--- config.mk ---
export PLATFORM = asap7
export DESIGN_NAME = fc_layer_sequencer_flat
export DESIGN_NICKNAME = d
export VERILOG_FILES = /design/src/rtl/fc_pkg.sv /design/src/rtl/fc_layer_sequencer_if.sv /design/src/rtl/fc_mac.sv /design/src/rtl/fc_layer_sequencer.sv /design/src/flat_wrapper.sv
export SDC_FILE = /design/constraint.sdc
export NUM_CORES = 1
export LEC_CHECK = 0
export BUFFER_PORTS_ARGS = -buffer_cell BUFx4_ASAP7_75t_R
export CAP_MARGIN = 20
export CORE_AREA = 1 1 21.8 22
export CORNER = TC
export DETAILED_ROUTE_END_ITERATION = 10
export DIE_AREA = 0 0 22.8 23
export PLACE_DENSITY = 0.74
export SYNTH_ARGS = -nofsm -noshare
export SYNTH_HDL_FRONTEND = slang
export SYNTH_SLANG_ARGS = --single-unit
--- constraint.sdc ---
# times in ps, capacitances in fF
create_clock -name clk -period 3330 [get_ports clk]
set_input_delay 666 -clock clk [delete_from_list [all_inputs] [get_ports clk]]
set_output_delay 666 -clock clk [all_outputs]
set_load 10 [all_outputs]
--- src/rtl/fc_pkg.sv ---
// rtl/fc_pkg.sv - shared constants, FSM state type and Q8.8 saturation helper
// Contents:
//   DW, FRAC, ACC_W   default datapath widths (Q8.8 words, 40-bit accumulator)
//   fc_state_t        layer sequencer FSM states
//   sat_q88()         ACC_W accumulator -> DW word: arithmetic shift by FRAC, then clamp
package fc_pkg;

  localparam int DW    = 16;
  localparam int FRAC  = 8;
  localparam int ACC_W = 40;

  localparam logic signed [ACC_W-1:0] Q_MAX = ACC_W'((2 ** (DW - 1)) - 1);
  localparam logic signed [ACC_W-1:0] Q_MIN = -Q_MAX - 1;

  typedef enum logic [2:0] {
    ST_IDLE,
    ST_BIAS,
    ST_MAC,
    ST_DRAIN,
    ST_WRITE,
    ST_DONE
  } fc_state_t;

  // The accumulator holds Q(2*FRAC) values; shifting right by FRAC returns to
  // Q8.8. The arithmetic shift floors toward negative infinity.
  function automatic logic [DW-1:0] sat_q88(input logic signed [ACC_W-1:0] acc);
    logic signed [ACC_W-1:0] sh;
    sh = acc >>> FRAC;
    if (sh > Q_MAX) begin
      return {1'b0, {(DW-1){1'b1}}};
    end else if (sh < Q_MIN) begin
      return {1'b1, {(DW-1){1'b0}}};
    end else begin
      return sh[DW-1:0];
    end
  endfunction

endpackage

--- src/rtl/fc_layer_sequencer_if.sv ---
// rtl/fc_layer_sequencer_if.sv - control and memory-port bundle of the FC layer sequencer
// Signals:
//   start/busy/done                 kick-off handshake with the inference controller
//   in_addr/in_data                 input buffer read port (1-cycle latency)
//   w_addr/w_data                   weight memory read port, row-major j*N_OUT+i
//   b_addr/b_data                   bias memory read port
//   out_we/out_addr/out_data        output buffer write port
// Modports: master = sequencer side, slave = controller/memory side.
interface fc_layer_sequencer_if #(
  parameter int N_IN  = 128,
  parameter int N_OUT = 10,
  parameter int DW    = 16
);

  localparam int IA_W = $clog2(N_IN);
  localparam int WA_W = $clog2(N_IN * N_OUT);
  localparam int BA_W = $clog2(N_OUT);

  logic            start;
  logic            busy;
  logic            done;
  logic [IA_W-1:0] in_addr;
  logic [DW-1:0]   in_data;
  logic [WA_W-1:0] w_addr;
  logic [DW-1:0]   w_data;
  logic [BA_W-1:0] b_addr;
  logic [DW-1:0]   b_data;
  logic            out_we;
  logic [BA_W-1:0] out_addr;
  logic [DW-1:0]   out_data;

  modport master (
    input  start, in_data, w_data, b_data,
    output busy, done, in_addr, w_addr, b_addr, out_we, out_addr, out_data
  );

  modport slave (
    output start, in_data, w_data, b_data,
    input  busy, done, in_addr, w_addr, b_addr, out_we, out_addr, out_data
  );

endinterface

--- src/rtl/fc_mac.sv ---
// rtl/fc_mac.sv - registered signed multiply-accumulate for one output neuron
// Ports:
//   clk, rst      clock, asynchronous active-high reset
//   clear         zero the accumulator
//   load_bias     acc <= sign_extend(bias) << FRAC
//   acc_en        acc <= acc + a*b (full 2*DW signed product)
//   a, b, bias    signed Q8.8 operands
//   acc           ACC_W signed accumulator
module fc_mac #(
  parameter int DW    = 16,
  parameter int FRAC  = 8,
  parameter int ACC_W = 40
) (
  input  logic                    clk,
  input  logic                    rst,
  input  logic                    clear,
  input  logic                    load_bias,
  input  logic                    acc_en,
  input  logic signed [DW-1:0]    a,
  input  logic signed [DW-1:0]    b,
  input  logic signed [DW-1:0]    bias,
  output logic signed [ACC_W-1:0] acc
);

  logic signed [2*DW-1:0]  prod;
  logic signed [ACC_W-1:0] prod_ext;
  logic signed [ACC_W-1:0] bias_ext;

  assign prod     = a * b;
  assign prod_ext = {{(ACC_W-2*DW){prod[2*DW-1]}}, prod};
  // Bias is aligned to the Q(2*FRAC) scale of the products.
  assign bias_ext = {{(ACC_W-DW){bias[DW-1]}}, bias};

  always_ff @(posedge clk or posedge rst) begin
    if (rst) begin
      acc <= '0;
    end else if (clear) begin
      acc <= '0;
    end else if (load_bias) begin
      acc <= bias_ext <<< FRAC;
    end else if (acc_en) begin
      acc <= acc + prod_ext;
    end
  end

endmodule

--- src/rtl/fc_layer_sequencer.sv ---
// rtl/fc_layer_sequencer.sv - serial fully connected layer over one shared MAC
// Ports:
//   clk, rst   clock, asynchronous active-high reset
//   bus        fc_layer_sequencer_if.master: start/busy/done handshake,
//              input/weight/bias read ports, output write port
// Each neuron takes BIAS + N_IN MAC + DRAIN + WRITE cycles. Memory data lags
// its address by one cycle, so MAC cycle k adds the product fetched at k-1 and
// DRAIN adds the last one.
module fc_layer_sequencer
  import fc_pkg::*;
#(
  parameter int N_IN  = 128,
  parameter int N_OUT = 10,
  parameter int DW    = fc_pkg::DW,
  parameter int FRAC  = fc_pkg::FRAC,
  parameter int ACC_W = fc_pkg::ACC_W
) (
  input  logic                 clk,
  input  logic                 rst,
  fc_layer_sequencer_if.master bus
);

  localparam int IA_W = $clog2(N_IN);
  localparam int WA_W = $clog2(N_IN * N_OUT);
  localparam int BA_W = $clog2(N_OUT);

  fc_state_t state, state_next;

  logic [IA_W-1:0] k;
  logic [BA_W-1:0] i;
  logic [WA_W-1:0] w_addr;
  logic [BA_W-1:0] b_addr;
  logic            last_k;
  logic            last_i;

  logic clear;
  logic load_bias;
  logic acc_en;
  logic out_we;
  logic done;
  logic signed [ACC_W-1:0] acc;

  assign last_k = (k == IA_W'(N_IN - 1));
  assign last_i = (i == BA_W'(N_OUT - 1));

  always_ff @(posedge clk or posedge rst) begin
    if (rst) begin
      state <= ST_IDLE;
    end else begin
      state <= state_next;
    end
  end

  always_comb begin
    state_next = state;
    clear      = 1'b0;
    load_bias  = 1'b0;
    acc_en     = 1'b0;
    out_we     = 1'b0;
    done       = 1'b0;
    case (state)
      ST_IDLE: begin
        if (bus.start) begin
          state_next = ST_BIAS;
          clear      = 1'b1;
        end
      end
      ST_BIAS: begin
        state_next = ST_MAC;
      end
      ST_MAC: begin
        // b_data (addressed in BIAS) is valid in the k=0 cycle.
        if (k == '0) begin
          load_bias = 1'b1;
        end else begin
          acc_en = 1'b1;
        end
        if (last_k) begin
          state_next = ST_DRAIN;
        end
      end
      ST_DRAIN: begin
        acc_en     = 1'b1;
        state_next = ST_WRITE;
      end
      ST_WRITE: begin
        out_we     = 1'b1;
        state_next = last_i ? ST_DONE : ST_BIAS;
      end
      ST_DONE: begin
        done       = 1'b1;
        state_next = ST_IDLE;
      end
      default: begin
        state_next = ST_IDLE;
      end
    endcase
  end

  // Counters double as registered addresses so every address holds its
  // last value while not in use.
  always_ff @(posedge clk or posedge rst) begin
    if (rst) begin
      i      <= '0;
      k      <= '0;
      w_addr <= '0;
      b_addr <= '0;
    end else begin
      case (state)
        ST_IDLE: begin
          if (bus.start) begin
            i      <= '0;
            b_addr <= '0;
          end
        end
        ST_BIAS: begin
          k      <= '0;
          w_addr <= WA_W'(i);
        end
        ST_MAC: begin
          if (!last_k) begin
            k      <= k + 1'b1;
            w_addr <= w_addr + WA_W'(N_OUT);
          end
        end
        ST_WRITE: begin
          if (!last_i) begin
            i      <= i + 1'b1;
            b_addr <= i + 1'b1;
          end
        end
        default: begin
        end
      endcase
    end
  end

  fc_mac #(
    .DW   (DW),
    .FRAC (FRAC),
    .ACC_W(ACC_W)
  ) u_mac (
    .clk      (clk),
    .rst      (rst),
    .clear    (clear),
    .load_bias(load_bias),
    .acc_en   (acc_en),
    .a        (bus.in_data),
    .b        (bus.w_data),
    .bias     (bus.b_data),
    .acc      (acc)
  );

  assign bus.busy     = (state != ST_IDLE);
  assign bus.done     = done;
  assign bus.out_we   = out_we;
  assign bus.in_addr  = k;
  assign bus.w_addr   = w_addr;
  assign bus.b_addr   = b_addr;
  assign bus.out_addr = i;
  assign bus.out_data = sat_q88(acc);

endmodule

--- src/flat_wrapper.sv ---
// flat-port wrapper written by rule: the top's interface ports become plain ports
module fc_layer_sequencer_flat import fc_pkg::*;
#(
  parameter int N_IN  = 128,
  parameter int N_OUT = 10,
  parameter int DW    = fc_pkg::DW,
  parameter int FRAC  = fc_pkg::FRAC,
  parameter int ACC_W = fc_pkg::ACC_W
)
  (clk, rst, bus_start, bus_in_data, bus_w_data, bus_b_data, bus_busy, bus_done, bus_in_addr, bus_w_addr, bus_b_addr, bus_out_we, bus_out_addr, bus_out_data);
  fc_layer_sequencer_if #(.N_IN(N_IN), .N_OUT(N_OUT), .DW(DW)) bus_i ();
  input  logic clk;
  input  logic rst;
  input wire logic [$bits(bus_i.start)-1:0] bus_start;
  input wire logic [$bits(bus_i.in_data)-1:0] bus_in_data;
  input wire logic [$bits(bus_i.w_data)-1:0] bus_w_data;
  input wire logic [$bits(bus_i.b_data)-1:0] bus_b_data;
  output wire logic [$bits(bus_i.busy)-1:0] bus_busy;
  output wire logic [$bits(bus_i.done)-1:0] bus_done;
  output wire logic [$bits(bus_i.in_addr)-1:0] bus_in_addr;
  output wire logic [$bits(bus_i.w_addr)-1:0] bus_w_addr;
  output wire logic [$bits(bus_i.b_addr)-1:0] bus_b_addr;
  output wire logic [$bits(bus_i.out_we)-1:0] bus_out_we;
  output wire logic [$bits(bus_i.out_addr)-1:0] bus_out_addr;
  output wire logic [$bits(bus_i.out_data)-1:0] bus_out_data;
  assign bus_i.start = bus_start;
  assign bus_i.in_data = bus_in_data;
  assign bus_i.w_data = bus_w_data;
  assign bus_i.b_data = bus_b_data;
  assign bus_busy = bus_i.busy;
  assign bus_done = bus_i.done;
  assign bus_in_addr = bus_i.in_addr;
  assign bus_w_addr = bus_i.w_addr;
  assign bus_b_addr = bus_i.b_addr;
  assign bus_out_we = bus_i.out_we;
  assign bus_out_addr = bus_i.out_addr;
  assign bus_out_data = bus_i.out_data;
  fc_layer_sequencer #(.N_IN(N_IN), .N_OUT(N_OUT), .DW(DW), .FRAC(FRAC), .ACC_W(ACC_W)) u_core (.clk(clk), .rst(rst), .bus(bus_i));
endmodule
==> flow_summary.ini, run 1 <==
[clocking]
cts_buffer_depth = 2
clock_sinks = 65
cts_resized = 0
clkTransAtPathRegs_ps = 20
root_buffer = BUFx4
cts_tree = done
cts_htree_levels = 3
hold_buffers = 0
cts_setup_buffers = 0
clock_latency_ps = 63
numCtsBuffers = 9

[drt]
firstDrtPassIters = 4
drtIter0Drc = 327
drcViolationCount = 0
totalWireLength_um = 4732
vias = 16142
wire_per_inst_um = 2.034
postRouteAntennaNets = 0
viasPerCell = 6.940

[outcome]
status = finished, final reports clean

[finish]
drive_gt1_frac = 0.3287
seqCellArea_um2 = 24.64
area_delta_synth_final_pct = 5.145
multiInputGateArea_um2 = 178.6
diodes = 0
nFillCells = 2303
nets = 2512

[timing]
final.period_utilization = 0.4886
worst_pin_slew_ps = 232.3
hold_ws_ps = 63.48
finalSetupViolations = 0
relSlewSlack = 0.2742
rsz0062_at_grt = false
hold_viol = 0
fin_crit_ps = 1627
slew_violations = 0
fin_worst_skew_ps = 4.192
max_freq_mhz = 614.6
fin_setup_tns_ps = 0

[placed_design]
place_hpwl_um = 4069
portBuffers = 95
gp_congestion = 0.5902

[hold_path]
hp-class = reg2reg

[synthesis]
ys_top_cells_by_area = FAx1, DFFASRHQNx1, INVx1, AND2x2, XNOR2x2
synth_most_common_cell = INVx1
avgSynthCellArea_um2 = 0.1121
synth.top_cell.area_share = 0.2552
syn_area_um2 = 234.4
synth_flop_cell = DFFASRHQNx1
ys_seq_area_frac = 0.1051
yosysUniqueCellTypes = 45
postSynthCellCount = 2090
synth_seq_cells = 65
synth_top_area_cell = FAx1
yosysWarningCount = 1
synth_top_cells_by_count = INVx1, FAx1, AND2x2, NAND2x1, XNOR2x2
async_flop_share = 1.000

[global_route]
grtUsageTotal = 0.1122
grt_overflow_total = 0
grt_max_degree = 66
grt_pass1_wl_um = 7843
grt_pass1_vias = 16154

[critical_path]
cpPeakStageDelay_ps = 157
cp.arrival_ps = 1667
endpoint_kind = flop
cp_top_family = adder cells
worst-r2r-setup-slack_ps = 2545
cp.required_ps = 3370
path_buf_inv = 4
critPathKind = in2reg
slowest_stage = FAx1
path_max_fanout = 22
cp_common_cell = FAx1
crit_path_start_kind = input port

[floorplanning]
die_y_um = 23
rows = 77
io_pins = 96
die_area_um2 = 524.4
die_x_um = 22.80
core_region_area_um2 = 431.1
start_util = 0.5436

[job]
maxCapViolations = 0
[state kept, by name (all words and copies together), names as in the netlist]
register             cells
u_core.u_mac.acc        40
u_core.state             3
u_core.bus.w_addr       11
u_core.bus.in_addr       7
u_core.bus.out_addr      4
[stage by stage]
step	instance area [µm²]	instances	setup slack, ps	utilization
5_1_grt	246.4	2326	1674	0.5716
4_1_cts	246.4	2326	1706	0.5716
3_3_place_gp	244.4	2310	1656	0.5670
3_5_place_dp	244.6	2311	1641	0.5674
2_1_floorplan	237.2	2154	1734	-
6_report	246.4	2326	1703	0.5716
[kinds of logic after synthesis]
kind of cell	share of synthesized area
AO/OA/AOI/OAI	0.1228
XOR/XNOR	0.1247
adder cells (fa/ha/maj)	0.2826
buffers and inverters	0.1327
flip-flops	0.1051
other	0.0001866
AND/OR/NAND/NOR	0.2319
[placed cells by master, fill, tap and decap left out, types with 11 or more instances in the layout]
cell type / instances
INVx1: 548
FAx1: 293
AND2x2: 239
NAND2x1: 111
BUFx4: 104
XNOR2x2: 101
NOR2x1: 68
XOR2x2: 67
DFFASRHQNx1: 65
TIEHIx1: 65
OA21x2: 59
OR2x2: 56
AO21x1: 50
MAJx2: 49
AND3x1: 48
AOI21x1: 43
OR3x1: 35
OAI21x1: 30
AO32x1: 22
OA211x2: 15
AND4x1: 15
OR4x1: 13
AOI221x1: 11
[area by class of cell]
type | count | share of cell area
Multi-Input combinational cell | 1380 | 0.7247
Sequential cell | 65 | 0.09999
Inverter | 549 | 0.09751
Timing Repair Buffer | 98 | 0.04065
Tap cell | 154 | 0.01822
Tie cell | 65 | 0.01154
Clock buffer | 14 | 0.007100
Clock inverter | 1 | 0.0002958
[worst paths after layout]
kind	start	end	cells past startpoint
hold reg to reg	u_core.u_mac.acc[0]	u_core.u_mac.acc[0]	1
max in group asynchronous	rst	u_core.bus.w_addr[0]	3
min in group asynchronous	rst	u_core.bus.w_addr[9]	3
setup / recovery	bus_w_data[1]	u_core.u_mac.acc[38]	25
setup reg to reg	u_core.u_mac.acc[5]	u_core.u_mac.acc[38]	18
hold / removal	u_core.u_mac.acc[0]	u_core.u_mac.acc[0]	1
[worst register-to-register path: cells and delay by family (launching register included)]
kind	cells	stage delay (ps)
AO/OA/AOI/OAI	6	182
XOR/XNOR	2	100
adder cells (fa/ha/maj)	2	187
buffers and inverters	1	23
flip-flops	1	58
AND/OR/NAND/NOR	7	213
[routing by layer]
layer | vias up | GRT usage | wire length [µm] | share of wire
M5 | 0 | 0.01099 | 77 | 0.016
M2 | 9427 | 0.2423 | 1492 | 0.32
M6 | 0 | 0 | 0 | 0
M7 | - | 0 | 0 | 0
M1 | 5701 | - | - | -
M4 | 91 | 0.01561 | 420 | 0.089
M3 | 923 | 0.2685 | 2742 | 0.58
Power of run 1 is not shown: default switching activity piles up to over one toggle a cycle in this logic, so the estimate is an artifact.
==> run 2, diff against run 1 <==
Settings changed: PLACE_DENSITY 0.74 to 0.77.
Clock period 3330 ps to 1394 ps, I/O delays scaled along.
==> run 2 against run 1 <==
Highest routed layer unchanged; hold slack improved by 2.7 ps; first-iteration DRC count increased by 1.8%; via count increased by 0.62%; sequential share of layout area about the same; worst setup slack got worse by 1500 ps; clock-buffer cell count decreased by 4; utilization about the same; critical path depth unchanged; die area unchanged.
==> flow_summary.ini, run 2 (synthesized netlist as in run 1, its figures left out) <==
[drt]
drtIter0Drc = 333
m2_length_um = 1497
top_layer = M5
viasPerCell = 6.971
firstDrtPassIters = 4
drcViolationCount = 0
vias = 16242
totalWireLength_um = 4766
routed-wl-m3_um = 2772
wire_per_inst_um = 2.045
wl_m4_um = 414
postRouteAntennaNets = 0

[clocking]
hold_buffers = 0
cts_buffer_depth = 2
numCtsBuffers = 9
root_buffer = BUFx4
cts_tree = done
clock_sinks = 65
cts_resized = 0
clkTransAtPathRegs_ps = 23
clock_latency_ps = 64
cts_setup_buffers = 0
cts_htree_levels = 3

[timing]
finalSetupViolations = 0
fin_crit_ps = 1239
fin_worst_skew_ps = 4.996
rsz0062_at_grt = false
hold_viol = 0
fin_setup_tns_ps = 0
max_freq_mhz = 807.1
relSlewSlack = 0.2877
final.period_utilization = 0.8888
slew_violations = 0
worst_pin_slew_ps = 227.9

[finish]
largest_reg_flops = 40
drive_gt1_frac = 0.3300
nets = 2515
area_delta_synth_final_pct = 5.189
diodes = 0
regMostFlops = u_core.u_mac.acc
most-common-layout-cells = INVx1, FAx1, AND2x2, NAND2x1, BUFx4
final_common_cell = INVx1

[global_route]
grt_overflow_total = 0
grt_pass1_wl_um = 7925
grt_pass1_vias = 16376
grtUsageTotal = 0.1133
grt_max_degree = 66

[critical_path]
endpoint_kind = flop
cp.required_ps = 1437
path_buf_inv = 4
cp_top_family = adder cells
cp.arrival_ps = 1282
critPathKind = in2reg
r2r_start = u_core.u_mac.acc[5]
cp_common_cell = FAx1
cpPeakStageDelay_ps = 160
worstSetupStartpoint = bus_w_data[1]
slowest_stage = FAx1
crit_path_start_kind = input port
path_max_fanout = 22

[placed_design]
place_hpwl_um = 4146
portBuffers = 95
gp_congestion = 0.5905

[floorplanning]
die_x_um = 22.80
die_y_um = 23
io_pins = 96
rows = 77
core_region_area_um2 = 431.1
die_area_um2 = 524.4
start_util = 0.5436

[hold_path]
hp-class = reg2reg
min_from = u_core.u_mac.acc[0]

[job]
maxCapViolations = 0

[outcome]
status = finished, final reports clean
[run 2: routing by layer]
layer	vias to the layer above	GRT usage
M7	-	0
M6	0	0
M5	0	0.01191
M4	101	0.01633
M3	910	0.2706
M2	9522	0.2443
M1	5709	-
[run 2: layout make-up]
type	count	area, µm²
fill	2288	184.6
clock inverter	6	0.5103
timing repair buffer	101	10.34
tap	154	4.491
sequential	65	24.64
tie	65	2.843
inverter	549	24.03
clock buffer	10	1.094
multi-input combinational	1380	178.6
[run 2: worst paths after layout]
path	endpoint	slack [ps]	cells after the start
setup / recovery	u_core.u_mac.acc[38]	155	25
hold / removal	u_core.u_mac.acc[0]	66	1
setup reg to reg	u_core.u_mac.acc[28]	610	18
hold reg to reg	u_core.u_mac.acc[0]	66	1
max in group asynchronous	u_core.u_mac.acc[3]	1066	3
min in group asynchronous	u_core.bus.w_addr[10]	268	3
[run 2: metrics by stage]
step	hold slack, ps	cell area [µm²]	utilization	cells	worst slack [ps]
6_report	66.20	246.5	0.5718	2330	155.0
5_1_grt	67.44	246.5	0.5718	2330	114.1
4_1_cts	64.00	246.5	0.5718	2330	157.6
3_5_place_dp	64.50	244.9	0.5681	2314	92.55
3_3_place_gp	62.13	244.7	0.5676	2313	109.7
2_1_floorplan	59.87	237.2	-	2154	185.4
Power of run 2 is left out for the same reason.
